$ cat src/rtl/de_pipe_reg.sv
// Decode->Execute pipeline register with load-use/tnew-tuse stall detection and bubble insertion.
// Optional saturating stall counter output when DE_STALL_CNT_EN is defined.
module de_pipe_reg (
    input  logic        clk,
    input  logic        reset,
    input  logic [31:0] D_instr,
    input  logic [31:0] D_pc,
    input  logic [31:0] D_rs_data,
    input  logic [31:0] D_rt_data,
    input  logic [31:0] D_ext,
    input  logic        D_RfWr,
    input  logic        D_DMWr,
    input  logic [2:0]  D_ALUOp,
    input  logic [2:0]  D_Src_ALU_B,
    input  logic [1:0]  D_RF_WD_type,
    input  logic [2:0]  D_load_type,
    input  logic [2:0]  D_store_type,
    input  logic [4:0]  D_A1,
    input  logic [4:0]  D_A2,
    input  logic [4:0]  D_A3,
    input  logic [1:0]  D_tuse_rs,
    input  logic [1:0]  D_tuse_rt,
    input  logic [1:0]  D_E_tnew,
    input  logic        D_lwtt,
    input  logic [4:0]  M_A3,
    input  logic [1:0]  M_tnew,
    input  logic        M_lwtt,
    output logic        stall,
    output logic [31:0] E_instr,
    output logic [31:0] E_pc,
    output logic [31:0] E_rs_data,
    output logic [31:0] E_rt_data,
    output logic [31:0] E_ext,
    output logic        E_RfWr,
    output logic        E_DMWr,
    output logic [2:0]  E_ALUOp,
    output logic [2:0]  E_Src_ALU_B,
    output logic [1:0]  E_RF_WD_type,
    output logic [2:0]  E_load_type,
    output logic [2:0]  E_store_type,
    output logic [4:0]  E_A1,
    output logic [4:0]  E_A2,
    output logic [4:0]  E_A3,
    output logic [1:0]  E_tnew,
    output logic        E_lwtt,
    output logic        E_valid
`ifdef DE_STALL_CNT_EN
    ,
    output logic [31:0] stall_cnt
`endif
);

    typedef struct packed {
        logic [31:0] instr;
        logic [31:0] pc;
        logic [31:0] rs_data;
        logic [31:0] rt_data;
        logic [31:0] ext;
        logic        rf_wr;
        logic        dm_wr;
        logic [2:0]  alu_op;
        logic [2:0]  src_alu_b;
        logic [1:0]  rf_wd_type;
        logic [2:0]  load_type;
        logic [2:0]  store_type;
        logic [4:0]  a1;
        logic [4:0]  a2;
        logic [4:0]  a3;
        logic [1:0]  tnew;
        logic        lwtt;
        logic        valid;
    } e_reg_t;

    e_reg_t e_q, e_d;

    // A producer with an unresolved destination (lwtt) conservatively matches any nonzero source.
    function automatic logic hazard(input logic [4:0] src, input logic [1:0] tuse,
                                    input logic [4:0] dst, input logic [1:0] tnew,
                                    input logic lwtt);
        return (src != 5'd0) && (tuse < tnew) && ((src == dst) || lwtt);
    endfunction

    always_comb begin
        stall = hazard(D_A1, D_tuse_rs, e_q.a3, e_q.tnew, e_q.lwtt) ||
                hazard(D_A1, D_tuse_rs, M_A3,   M_tnew,   M_lwtt)   ||
                hazard(D_A2, D_tuse_rt, e_q.a3, e_q.tnew, e_q.lwtt) ||
                hazard(D_A2, D_tuse_rt, M_A3,   M_tnew,   M_lwtt);
    end

    // Bubble keeps only the PC so later stages still see where the hole came from.
    always_comb begin
        e_d = '0;
        if (stall) begin
            e_d.pc = D_pc;
        end else begin
            e_d.instr      = D_instr;
            e_d.pc         = D_pc;
            e_d.rs_data    = D_rs_data;
            e_d.rt_data    = D_rt_data;
            e_d.ext        = D_ext;
            e_d.rf_wr      = D_RfWr;
            e_d.dm_wr      = D_DMWr;
            e_d.alu_op     = D_ALUOp;
            e_d.src_alu_b  = D_Src_ALU_B;
            e_d.rf_wd_type = D_RF_WD_type;
            e_d.load_type  = D_load_type;
            e_d.store_type = D_store_type;
            e_d.a1         = D_A1;
            e_d.a2         = D_A2;
            e_d.a3         = D_A3;
            e_d.tnew       = D_E_tnew;
            e_d.lwtt       = D_lwtt;
            e_d.valid      = 1'b1;
        end
    end

    always_ff @(posedge clk) begin
        if (!reset) e_q <= '0;
        else        e_q <= e_d;
    end

    assign E_instr      = e_q.instr;
    assign E_pc         = e_q.pc;
    assign E_rs_data    = e_q.rs_data;
    assign E_rt_data    = e_q.rt_data;
    assign E_ext        = e_q.ext;
    assign E_RfWr       = e_q.rf_wr;
    assign E_DMWr       = e_q.dm_wr;
    assign E_ALUOp      = e_q.alu_op;
    assign E_Src_ALU_B  = e_q.src_alu_b;
    assign E_RF_WD_type = e_q.rf_wd_type;
    assign E_load_type  = e_q.load_type;
    assign E_store_type = e_q.store_type;
    assign E_A1         = e_q.a1;
    assign E_A2         = e_q.a2;
    assign E_A3         = e_q.a3;
    assign E_tnew       = e_q.tnew;
    assign E_lwtt       = e_q.lwtt;
    assign E_valid      = e_q.valid;

`ifdef DE_STALL_CNT_EN
    logic [31:0] stall_cnt_q, stall_cnt_d;

    always_comb begin
        stall_cnt_d = stall_cnt_q;
        if (stall && (stall_cnt_q != 32'hFFFF_FFFF)) stall_cnt_d = stall_cnt_q + 32'd1;
    end

    always_ff @(posedge clk) begin
        if (!reset) stall_cnt_q <= '0;
        else        stall_cnt_q <= stall_cnt_d;
    end

    assign stall_cnt = stall_cnt_q;
`endif

endmodule

$ cat config.mk
export PLATFORM = ihp-sg13g2
export DESIGN_NAME = de_pipe_reg
export DESIGN_NICKNAME = d
export VERILOG_FILES = /design/src/rtl/de_pipe_reg.sv
export SDC_FILE = /design/constraint.sdc
export NUM_CORES = 1
export LEC_CHECK = 0
export ABC_CLOCK_PERIOD_IN_PS = 1900
export BUFFER_PORTS_ARGS = -buffer_cell sg13g2_buf_2
export CAP_MARGIN = 20
export CORE_ASPECT_RATIO = 1.2
export CORE_MARGIN = 24
export CORE_UTILIZATION = 25
export CTS_BUF_LIST = sg13g2_buf_8
export CTS_CLUSTER_DIAMETER = 50
export CTS_CLUSTER_SIZE = 7
export DETAILED_ROUTE_END_ITERATION = 6
export GPL_ROUTABILITY_DRIVEN = 0
export SYNTH_ARGS = -nofsm -noshare
export SYNTH_HDL_FRONTEND = slang
export SYNTH_SLANG_ARGS = --single-unit
$ cat constraint.sdc
create_clock -name clk -period 1.9 [get_ports clk]
set_input_delay 0.19 -clock clk [delete_from_list [all_inputs] [get_ports clk]]
set_output_delay 0.19 -clock clk [all_outputs]
set_load 0.01 [all_outputs]
# == Word-level counts from Yosys, hierarchy flattened ==
# Index checks and enable logic that the tools add are counted.
# word_totals
regBits,195
input_bits,208
word_cells,46
# classes
magnitude_cmp,4
eq_ne,4
mux,1
bitwise_logic,1
n_reduce_logical,18
# op_table
op,count
5-bit == test,4
5-bit nonzero test,2
1-bit logical AND,8
2-bit < comparator,4
1-bit logical OR,7
2-bit OR reduction,1
1-bit two-way mux,1
1-bit inverter,1

# == Longest topological paths before layout ==
# Gate-level depths: netlist of run 1.
# logic_depth
ltp_word,7
ltp_mapped,8
depth_no_buf,5

# == Least setup slack after synthesis of run 1 ==
# OpenSTA, ideal clock, no wires.
# synth_path
kind,register to output
startpoint,register e_q (netlist bit E_A3[0])
endpoint,output stall
t_arrival_ps,1013
required_ps,1710
setup_slack_ps,697
stages_incl_launch_ff,9
n_path_buf,3
path_cell_list,dfrbpq_1 xor2_1 nor3_1 a21oi_1 or4_1 buf_2 buf_8 buf_8 nand3_1
# synth_between
elab_chain_cells,6
elab_cells_between_ends,9
# synth_rtl
element,line_no,source
start: declaration,74,"e_reg_t e_q, e_d;"
start signal: assignment,118,if (!reset) e_q <= '0;
start signal: assignment,119,else e_q <= e_d;
5-bit == test,80,return (src != 5'd0) && (tuse < tnew) && ((src == dst) || lwtt);
1-bit logical OR,80,
1-bit logical AND,80,
1-bit logical OR,84,"stall = hazard(D_A1, D_tuse_rs, e_q.a3, e_q.tnew, e_q.lwtt) ||"
1-bit logical OR (*),85,"hazard(D_A1, D_tuse_rs, M_A3, M_tnew, M_lwtt) ||"
1-bit logical OR (*),86,"hazard(D_A2, D_tuse_rt, e_q.a3, e_q.tnew, e_q.lwtt) ||"
end: declaration,28,"output logic stall,"
# Mark *: on every way between the ends. The rest lies on a longest branch, timed or not.

# == Final worst setup path of run 1 ==
# layout_path
startpoint,register e_q (netlist bit E_tnew[1])
endpoint,output stall
# layout_between
elab_chain_cells,6
elab_cells_between_ends,9
# layout_rtl
element,line_no
2-bit < comparator,80
1-bit logical AND (2 in series),80
1-bit logical OR,84
1-bit logical OR (*),85
1-bit logical OR (*),86
# Marks and branches as above.

==> results of run 1 <==
## cell families after synthesis
kind of cell           after synthesis  share of synthesized area, %
AND/OR/NAND/NOR                    377                          27.5
flip-flops                         195                          60.6
XOR/XNOR                            20                          1.84
buffers and inverters               83                          9.29
AO/OA/AOI/OAI                       10                         0.655
other                                1                        0.0461
## state kept, by name, indices dropped and copies added (netlist names)
register,flops
E_A1,5
E_A2,5
E_A3,5
E_ALUOp,3
E_DMWr,1
E_RF_WD_type,2
E_RfWr,1
E_Src_ALU_B,3
E_ext,32
E_instr,32
E_load_type,3
E_lwtt,1
E_pc,32
E_rs_data,32
E_rt_data,32
E_store_type,3
E_tnew,2
E_valid,1
## through the flow
stage	utilization, %	hold WS (ns)	setup slack (ns)	instance area, µm²
2_1_floorplan	-	0.281	0.697	17200
5_1_grt	35.1	-0.00344	0.0148	21900
4_1_cts	34.6	0.00358	0.123	21600
3_5_place_dp	32.7	0.348	0.305	20400
3_3_place_gp	32.7	0.346	0.344	20400
6_report	35.1	0.0375	0.190	21900
## power breakdown
| group | internal, mW | switching, mW | total, mW |
|---|---|---|---|
| Clock | 1.90 | 1.18 | 3.08 |
| Sequential | 5.87 | 0.0545 | 5.93 |
| Combinational | 0.501 | 0.472 | 0.973 |
## worst paths after layout
kind,depth (start not counted),end,slack (ns)
setup / recovery,8,stall,0.19
hold / removal,2,E_pc[27]$_SDFF_PN0_,0.04
setup reg to reg,8,E_instr[21]$_SDFF_PP0_,0.40
hold reg to reg,4,E_A1[1]$_SDFF_PP0_,0.65
## cell usage after synthesis (5+ instances only)
library cell,count
buf_1,21
and2_1,194
dfrbpq_1,195
nor2_1,6
a22oi_1,5
buf_8,20
buf_2,19
and4_1,163
buf_16,12
xor2_1,13
buf_4,7
xnor2_1,7
## routing by layer
metal   track usage (%)  wire, µm
Metal5                0        19
Metal2             16.7     25700
Metal4            0.154       869
Metal3             10.4     20400
## final cells by class
| cell class | count | area, µm² |
|---|---|---|
| multi-input combinational | 407 | 4730 |
| fill | 4023 | 40400 |
| inverter | 4 | 21.8 |
| clock buffer | 49 | 1160 |
| tie | 195 | 1420 |
| clock inverter | 3 | 16.3 |
| sequential | 195 | 9550 |
| timing repair buffer | 551 | 4980 |
## repair_timing
| item | in CTS | in global routing |
|---|---|---|
| hold endpoints to repair | 0 | 19 |
| gates resized for setup | 0 | 1 |
| hold buffers | 0 | 19 |
| setup endpoints to repair | 0 | 1 |
## worst register-to-register path, delay by kind of cell (launching register included)
family                    cells  stage delay, ns
AOI/OAI and AO/OA             1            0.09
and+or+nand+nor               3            0.36
xor gates and xnor gates      1            0.13
DFF                           1            0.25
buffers and inverters         3            0.54
==> results.json, run 1 <==
{
  "status": "complete, but fails checks",
  "failed_checks": "fanout limit",
  "grt_overflow_total": 0,
  "worst_setup_path_end_kind": "output port",
  "path_common_cell": "buf_2",
  "critical-path-top-delay-family": "buffers and inverters",
  "clock_tree.buffer_depth": 3,
  "antennaDiodeCount": 0,
  "max_stage_delay_ns": 0.27,
  "hold_path_class": "in2reg",
  "fin_crit_sh_pct": 90.0,
  "first_global_vias": 7613,
  "relSlewSlack_pct": 92.1,
  "layout_min_cycle_time_ns": 1.71,
  "io_buffers": 403,
  "wl_per_cell_um": 33.5,
  "number_of_standard_cell_rows_in_the_floorplan": 72,
  "ys_seq_elements": 195,
  "synthesis.area_per_instance_um2": 23.0,
  "detailedPlacementHpwl_mm": 39.5,
  "cellPowerDensity_mw_per_mm2": 456,
  "num_io_pins": 404,
  "fp.dieArea_mm2": 0.0895,
  "max_freq_ghz": 0.585,
  "drt_first_pass_iters": 4,
  "drt_first_iter_violations": 340,
  "holdCritStartpoint": "D_pc[27]",
  "start_kind": "flop",
  "syn-instance-count": 686,
  "remaining_drc_errors": 0,
  "wirelength_mm": 47.0,
  "ant_nets": 0,
  "synth-seq-area-share_pct": 60.6,
  "post_drt_via_cell_ratio": 5.08,
  "chipWidth_um": 277,
  "antenna_found_initial": 0,
  "unrepaired_setup_endpoints_after_global_routing": "false",
  "worstSetupPathType": "reg2out",
  "most-common-layout-cells": "413 x buf_2, 195 x tiehi, 194 x dfrbpq_1, 194 x and2_1, 163 x and4_1",
  "postSynth.topFlopCell": "dfrbpq_1",
  "report.final.setup_viol": 0,
  "grt_start_max_net_pins": 17,
  "synth.top_cells.by_area": "dfrbpq_1 61%, and4_1 15%, and2_1 11%, buf_16 3.5%, buf_8 3.0%",
  "die_y_um": 323,
  "cts_tree": "built",
  "final_max_slew_viol_count": 0,
  "nWellTaps": 0,
  "clkSinkCount": 195,
  "total_leakage_power_nw": 2650,
  "clk_root_buffer_cell": "buf_8",
  "post_synthesis_cell_area_mm2": 0.0158,
  "drv_fanout": 1,
  "flow.area_growth_from_synthesis_pct": 38.9,
  "timing_worst_slew_pin_value_ns": 0.199,
  "share_of_the_synthesized_area_in_the_top_cell_type_pct": 60.6,
  "irDropWorstVdd_mv": 5.02,
  "placed_cells": 1333,
  "path_cells": "a22oi_1, nor4_1, o21ai_1, buf_8, buf_2, buf_1, nand3_1, buf_2",
  "worst-path-buf-inv": 4,
  "global_route.usage.total_pct": 6.64,
  "totalPowerFinal_mw": 9.98,
  "post_synth_num_cell_types": 24,
  "finalHoldViolCount": 0,
  "total_cts_buffers": 49,
  "timing.rr.start": "E_A3[2]$_SDFF_PP0_",
  "finalNetCount": 1611,
  "final_layout_size_suffix_gt1_share_pct": 33.6,
  "clock_pin_slew_worst_setup_and_hold_paths_ns": 0.03,
  "timing.max_cap.violations": 0,
  "layoutNonFillerInstCount": 1404,
  "clk-insertion-delay-late_ns": 0.31,
  "total_setup_buffers_inserted_after_cts": 0,
  "fin_tns_setup_ns": 0,
  "grt_first_pass_wirelength_mm": 63.8,
  "initial_util_pct": 25.3,
  "cts.htree.levels": 5,
  "data_arrival_time_of_the_critical_path_ns": 1.52,
  "final_common_cell": "buf_2",
  "netlist.top_cell.by_area": "dfrbpq_1",
  "worst_path_slowest_cell": "dfrbpq_1",
  "synth_warn": 1,
  "timing.critical_path.from": "E_tnew[1]$_SDFF_PP0_",
  "dr_total_vias": 7132,
  "critical_path_peak_fanout": 8,
  "core-area_mm2": 0.0623,
  "finalClockSkew_ns": 0.00737,
  "cp.required_ns": 1.71
}
No activity file was read; power rests on OpenSTA's default activity.
==> run 2, diff against run 1 <==
--- a/config.mk
+++ b/config.mk
@@ -10,12 +10,15 @@
 export CAP_MARGIN = 20
 export CORE_ASPECT_RATIO = 1.2
 export CORE_MARGIN = 24
-export CORE_UTILIZATION = 25
+export CORE_UTILIZATION = 48
 export CTS_BUF_LIST = sg13g2_buf_8
 export CTS_CLUSTER_DIAMETER = 50
 export CTS_CLUSTER_SIZE = 7
 export DETAILED_ROUTE_END_ITERATION = 6
 export GPL_ROUTABILITY_DRIVEN = 0
+export PLACE_DENSITY = 0.8
+export RECOVER_POWER = 50
+export SETUP_SLACK_MARGIN = 0.1
 export SYNTH_ARGS = -nofsm -noshare
 export SYNTH_HDL_FRONTEND = slang
 export SYNTH_SLANG_ARGS = --single-unit
==> run 2 against run 1 <==
Net effect:
- the run still ends with fanout limit unresolved
- utilization up 33 points
- hold slack worse by 0.0048 ns
- cell count up 1.3%
- clock power about the same
- combinational power down 0.7%
- largest power group unchanged
- critical endpoint unchanged
- largest cell class unchanged
- fmax up 4.9%
- non-clock buffer count up 18
- clock-buffer cell count unchanged
==> results.json, run 2 (same netlist as run 1, synthesis figures left out) <==
{
  "final_max_slew_viol_count": 0,
  "post_drt_via_cell_ratio": 5.35,
  "worst-path-buf-inv": 3,
  "clk-insertion-delay-late_ns": 0.32,
  "final_layout_size_suffix_gt1_share_pct": 21.0,
  "finalHoldViolCount": 0,
  "dr_total_vias": 7601,
  "worstSetupPathType": "reg2out",
  "chipWidth_um": 213,
  "cts_tree": "built",
  "layout_min_cycle_time_ns": 1.63,
  "ant_nets": 0,
  "max_stage_delay_ns": 0.25,
  "core-area_mm2": 0.0318,
  "wl_metal3_mm": 19.2,
  "antennaDiodeCount": 0,
  "clock_tree.buffer_depth": 3,
  "most-common-layout-cells": "295 x buf_1, 241 x buf_2, 195 x dfrbpq_1, 195 x tiehi, 194 x and2_1",
  "path_common_cell": "buf_2",
  "report.final.setup_viol": 0,
  "flow.area_growth_from_synthesis_pct": 38.3,
  "relSlewSlack_pct": 87.4,
  "drt_first_iter_violations": 520,
  "wl_metal4_mm": 2.02,
  "initial_util_pct": 49.5,
  "status": "complete, but fails checks",
  "io_buffers": 403,
  "critical-path-top-delay-family": "simple AND/OR/NAND/NOR gates",
  "clock_pin_slew_worst_setup_and_hold_paths_ns": 0.03,
  "drt_first_pass_iters": 4,
  "remaining_drc_errors": 0,
  "grt_overflow_total": 0,
  "timing.max_cap.violations": 0,
  "cellPowerDensity_mw_per_mm2": 458,
  "max_freq_ghz": 0.614,
  "num_io_pins": 404,
  "total_cts_buffers": 49,
  "timing_worst_slew_pin_value_ns": 0.315,
  "fin_tns_setup_ns": 0,
  "number_of_standard_cell_rows_in_the_floorplan": 51,
  "data_arrival_time_of_the_critical_path_ns": 1.44,
  "drv_fanout": 1,
  "finalNetCount": 1629,
  "antenna_found_initial": 0,
  "global_route.usage.total_pct": 10.4,
  "final_common_cell": "buf_1",
  "finalClockSkew_ns": 0.0172,
  "nWellTaps": 0,
  "clkSinkCount": 195,
  "hold_path_class": "in2reg",
  "cp.required_ns": 1.71,
  "path_cells": "xor2_1, nor3_1, a21oi_1, or4_1, buf_8, buf_2, nand3_1, buf_2",
  "total_leakage_power_nw": 774,
  "fp.dieArea_mm2": 0.0526,
  "grt_start_max_net_pins": 17,
  "worst_setup_path_end_kind": "output port",
  "detailedPlacementHpwl_mm": 35.2,
  "clk_root_buffer_cell": "buf_8",
  "cts.htree.levels": 5,
  "worst_path_slowest_cell": "or4_1",
  "metal2Wirelength_mm": 25.3,
  "grt_first_pass_wirelength_mm": 59.2,
  "first_global_vias": 7240,
  "start_kind": "flop",
  "wirelength_mm": 46.5,
  "die_y_um": 246,
  "irDropWorstVdd_mv": 6.40,
  "failed_checks": "fanout limit",
  "unrepaired_setup_endpoints_after_global_routing": "false",
  "totalPowerFinal_mw": 9.98,
  "fin_crit_sh_pct": 85.8,
  "wl_per_cell_um": 32.7,
  "critical_path_peak_fanout": 8
}
==> run 2: repair_timing <==
item                                   CTS  global route
endpoints found under the hold margin    0            28
resized for setup                        0             1
hold buffers                             0            28
setup buffers                            0             2
setup endpoints to repair                0             1
==> run 2: final timing paths <==
kind / from / endpoint / slack [ns] / depth (start not counted)
max reg2reg: E_A3[0]$_SDFF_PP0_ / E_ext[31]$_SDFF_PP0_ / 0.39 / 9
max: E_A3[0]$_SDFF_PP0_ / stall / 0.27 / 8
min: D_pc[9] / E_pc[9]$_SDFF_PN0_ / 0.03 / 2
min reg2reg: E_lwtt$_SDFF_PP0_ / E_rs_data[7]$_SDFF_PP0_ / 0.68 / 4
==> run 2: worst reg2reg max path: stages (launching register included) <==
cell and delay (ns):
dfrbpq_1 0.22, xor2_1 0.12, nor3_1 0.12, a21oi_1 0.08
or4_1 0.25, buf_1 0.12, buf_1 0.14, buf_4 0.12
buf_1 0.13, and4_1 0.10
==> run 2: metrics by stage <==
stage / instances / hold slack [ns] / setup slack [ns] / util [%] / cell area [µm²]
detailed placement: 1340 / 0.347 / 0.223 / 64.3 / 20500
floorplan: 880 / 0.281 / 0.697 / - / 17200
global route: 1422 / -0.0190 / 0.128 / 68.4 / 21800
global placement: 1338 / 0.346 / 0.392 / 64.2 / 20400
finish: 1422 / 0.0327 / 0.270 / 68.4 / 21800
CTS: 1392 / 0.0115 / 0.155 / 67.9 / 21600
==> run 2: final cells by class <==
type / instances / area (µm²)
tie: 195 / 1420
clock inverter: 3 / 16.3
timing repair buffer: 569 / 4890
sequential: 195 / 9550
fill: 1539 / 10000
multi-input combinational: 407 / 4730
clock buffer: 49 / 1160
inverter: 4 / 21.8
==> run 2: power by group <==
group	internal, mW	total [mW]	switching [mW]
logic	0.469	0.966	0.496
registers	5.87	5.93	0.0551
clock network	1.90	3.09	1.19
total	8.24	9.98	1.75
==> run 2: per-layer routing <==
metal | track usage [%] | vias to the layer above | part of all wire [%]
Metal5 | 0 | - | 0
Metal4 | 0.531 | 0 | 4.3
Metal3 | 15.9 | 261 | 41
Metal2 | 26.1 | 3510 | 54
Metal1 | - | 3830 | -
==> run 3, diff against run 2 <==
==> constraint.sdc (replaced) <==
create_clock -name clk -period 1.9 [get_ports clk]
set_input_delay 0.38 -clock clk [delete_from_list [all_inputs] [get_ports clk]]
set_output_delay 0.38 -clock clk [all_outputs]
set_load 0.01 [all_outputs]
==> run 3 against run 2 <==
Net effect:
- the flow still finishes with violations (fanout limit)
- clock power shrank 3%
- global-route usage decreased by 0.12 points
- non-clock buffer count fell by 29
- sequential share of layout area rose by 0.86 points
- combinational power shrank 6.9%
- total power shrank 1.6%
- final area shrank 1.9%
- clock skew is 0.0082 ns lower
- clock-buffer cell count is the same
- utilization is 1.3 points lower
- sequential power hardly changed
==> results.json, run 3 (same netlist as run 1, synthesis figures left out) <==
{
  "finalNetCount": 1600,
  "start_kind": "input pin",
  "finalClockSkew_ns": 0.00898,
  "most-common-layout-cells": "300 x buf_1, 230 x buf_2, 195 x dfrbpq_1, 195 x tiehi, 194 x and2_1",
  "path_common_cell": "buf_2",
  "first_global_vias": 7163,
  "die_y_um": 246,
  "worst_path_slowest_cell": "nor2b_2",
  "fin_tns_setup_ns": 0,
  "final_util_pct": 67.1,
  "num-fill-cells": 1584,
  "antenna_found_initial": 0,
  "status": "complete, but fails checks",
  "critical_path_peak_fanout": 8,
  "nWellTaps": 0,
  "fin_crit_sh_pct": 90.1,
  "drt_first_pass_iters": 5,
  "post_drt_via_cell_ratio": 5.01,
  "drv_fanout": 1,
  "finalHoldViolCount": 0,
  "io_buffers": 403,
  "final_layout_size_suffix_gt1_share_pct": 21.1,
  "holdCritStartpoint": "D_pc[29]",
  "worstSetupPathType": "in2out",
  "worst_r2r_endpoint": "E_ext[18]$_SDFF_PP0_",
  "share_seq_of_total_power_pct": 60.3,
  "timing.max_cap.violations": 0,
  "layoutNonFillerInstCount": 1393,
  "clkSinkCount": 195,
  "layout_min_cycle_time_ns": 1.71,
  "dr_total_vias": 6980,
  "num_io_pins": 404,
  "cellPowerDensity_mw_per_mm2": 460,
  "clk_root_buffer_cell": "buf_8",
  "fp.dieArea_mm2": 0.0526,
  "critical-path-top-delay-family": "simple AND/OR/NAND/NOR gates",
  "timing_worst_slew_pin_value_ns": 0.234,
  "comb_power_share_pct": 9.1,
  "min_delay_path_depth": 2,
  "initial_util_pct": 49.5,
  "core-area_mm2": 0.0318,
  "layout.cell_area.non_filler_mm2": 0.0214,
  "hold_path_class": "in2reg",
  "failed_checks": "fanout limit",
  "detailedPlacementHpwl_mm": 34.8,
  "placement.cell_area_mm2": 0.0205,
  "clock_tree.buffer_depth": 3,
  "reg2regPathDepth": 8,
  "clk-insertion-delay-late_ns": 0.31,
  "final_common_cell": "buf_1",
  "total_cts_buffers": 49,
  "wirelength_mm": 41.4,
  "antennaDiodeCount": 0,
  "capture_endpoint_of_the_worst_hold_path": "E_pc[29]$_SDFF_PN0_",
  "placed_cells": 1339,
  "cell_internal_pwr_mw": 8.20,
  "swShare_pct": 16.5,
  "cts_tree": "built",
  "grt_first_pass_wirelength_mm": 58.4,
  "worst_setup_path_end_kind": "output port",
  "cts.htree.levels": 5,
  "irDropWorstVdd_mv": 4.29,
  "wl_per_cell_um": 29.7,
  "timing.rr.start": "E_A3[4]$_SDFF_PP0_",
  "chipWidth_um": 213,
  "total_leakage_power_nw": 783,
  "data_arrival_time_of_the_critical_path_ns": 1.33,
  "global_route.usage.total_pct": 10.2,
  "max_freq_ghz": 0.584,
  "clock_pin_slew_worst_setup_and_hold_paths_ns": 0.03,
  "grt_start_max_net_pins": 17,
  "share_clk_of_total_power_pct": 30.5,
  "number_of_standard_cell_rows_in_the_floorplan": 51,
  "timing.reg2reg.setup_slack_ns": 0.38,
  "power_switching_mw": 1.62,
  "final.hold.worst_slack_ns": 0.223,
  "flow.area_growth_from_synthesis_pct": 35.6,
  "ant_nets": 0,
  "cp.required_ns": 1.52,
  "report.final.setup_viol": 0,
  "relSlewSlack_pct": 90.7,
  "grt_overflow_total": 0,
  "worst-path-buf-inv": 3,
  "final_max_slew_viol_count": 0,
  "postCtsHoldBufs": 0,
  "max_stage_delay_ns": 0.15,
  "remaining_drc_errors": 0,
  "unrepaired_setup_endpoints_after_global_routing": "false",
  "path_cells": "buf_2, nor4_2, nor2b_2, nor4_1, a22oi_1, buf_8, nand3_1, buf_2",
  "drt_first_iter_violations": 370
}
## run 3: power groups by stage
stage / combinational [mW] / sequential, mW / clock (mW)
2_1_floorplan: 0.508 / 6.02 / 0
3_3_place_gp: 0.930 / 5.97 / 0
3_5_place_dp: 0.944 / 5.97 / 0
4_1_cts: 0.949 / 5.93 / 3.04
5_1_grt: 0.990 / 5.94 / 3.21
6_report: 0.899 / 5.92 / 3.00
## run 3: how the worst max path moves through the flow
stage | startpoint | endpoint | slack (ns) | depth (start not counted)
floorplan | D_A1[0] | stall | 0.34 | 8
global route | D_A2[1] | stall | 0.08 | 8
global placement | D_A1[0] | E_DMWr$_SDFF_PP0_ | 0.17 | 9
CTS | E_A3[4]$_SDFF_PP0_ | stall | 0.16 | 6
detailed placement | D_A1[0] | E_rs_data[31]$_SDFF_PP0_ | 0.16 | 9
finish | D_A2[1] | stall | 0.19 | 8
## run 3: worst reg2reg max path, delay by kind of cell (launching register included)
kind | cells | stage delay [ns]
xor gates and xnor gates | 1 | 0.14
buffers and inverters | 4 | 0.58
and+or+nand+nor | 2 | 0.23
AOI/OAI and AO/OA | 1 | 0.21
DFF | 1 | 0.24
## run 3: final cells by class
class / count / area (µm²) / share of cell area, %
flip-flops and latches: 195 / 9550 / 44.7
multi-input cells: 407 / 4740 / 22.2
repair buffers: 540 / 4460 / 20.9
tie cells: 195 / 1420 / 6.62
clock buffers: 49 / 1160 / 5.41
inverters: 4 / 21.8 / 0.102
clock inverters: 3 / 16.3 / 0.0764
## run 3: timing repair
item / 4_1_cts / 5_1_grt
setup buffers: 0 / 2
endpoints found under the hold margin: 0 / 0
gates resized for setup: 0 / 1
endpoints found under the setup margin: 0 / 1
## run 3: metal layers
layer	vias to the layer above	track usage (%)	share of wire [%]	wire length [µm]
Metal2	3080	25.8	54	22200
Metal3	125	15.6	43	17900
Metal1	3775	-	-	-
Metal4	0	0.639	3.0	1230
Metal5	-	0	0	0
## run 3: metrics by stage
stage                     setup WS (ns)  total power [mW]
after CTS                         0.160              9.92
final                             0.189              9.82
after floorplan                   0.342              6.53
after detailed placement          0.160              6.92
after global placement            0.174              6.90
after global routing             0.0819              10.1
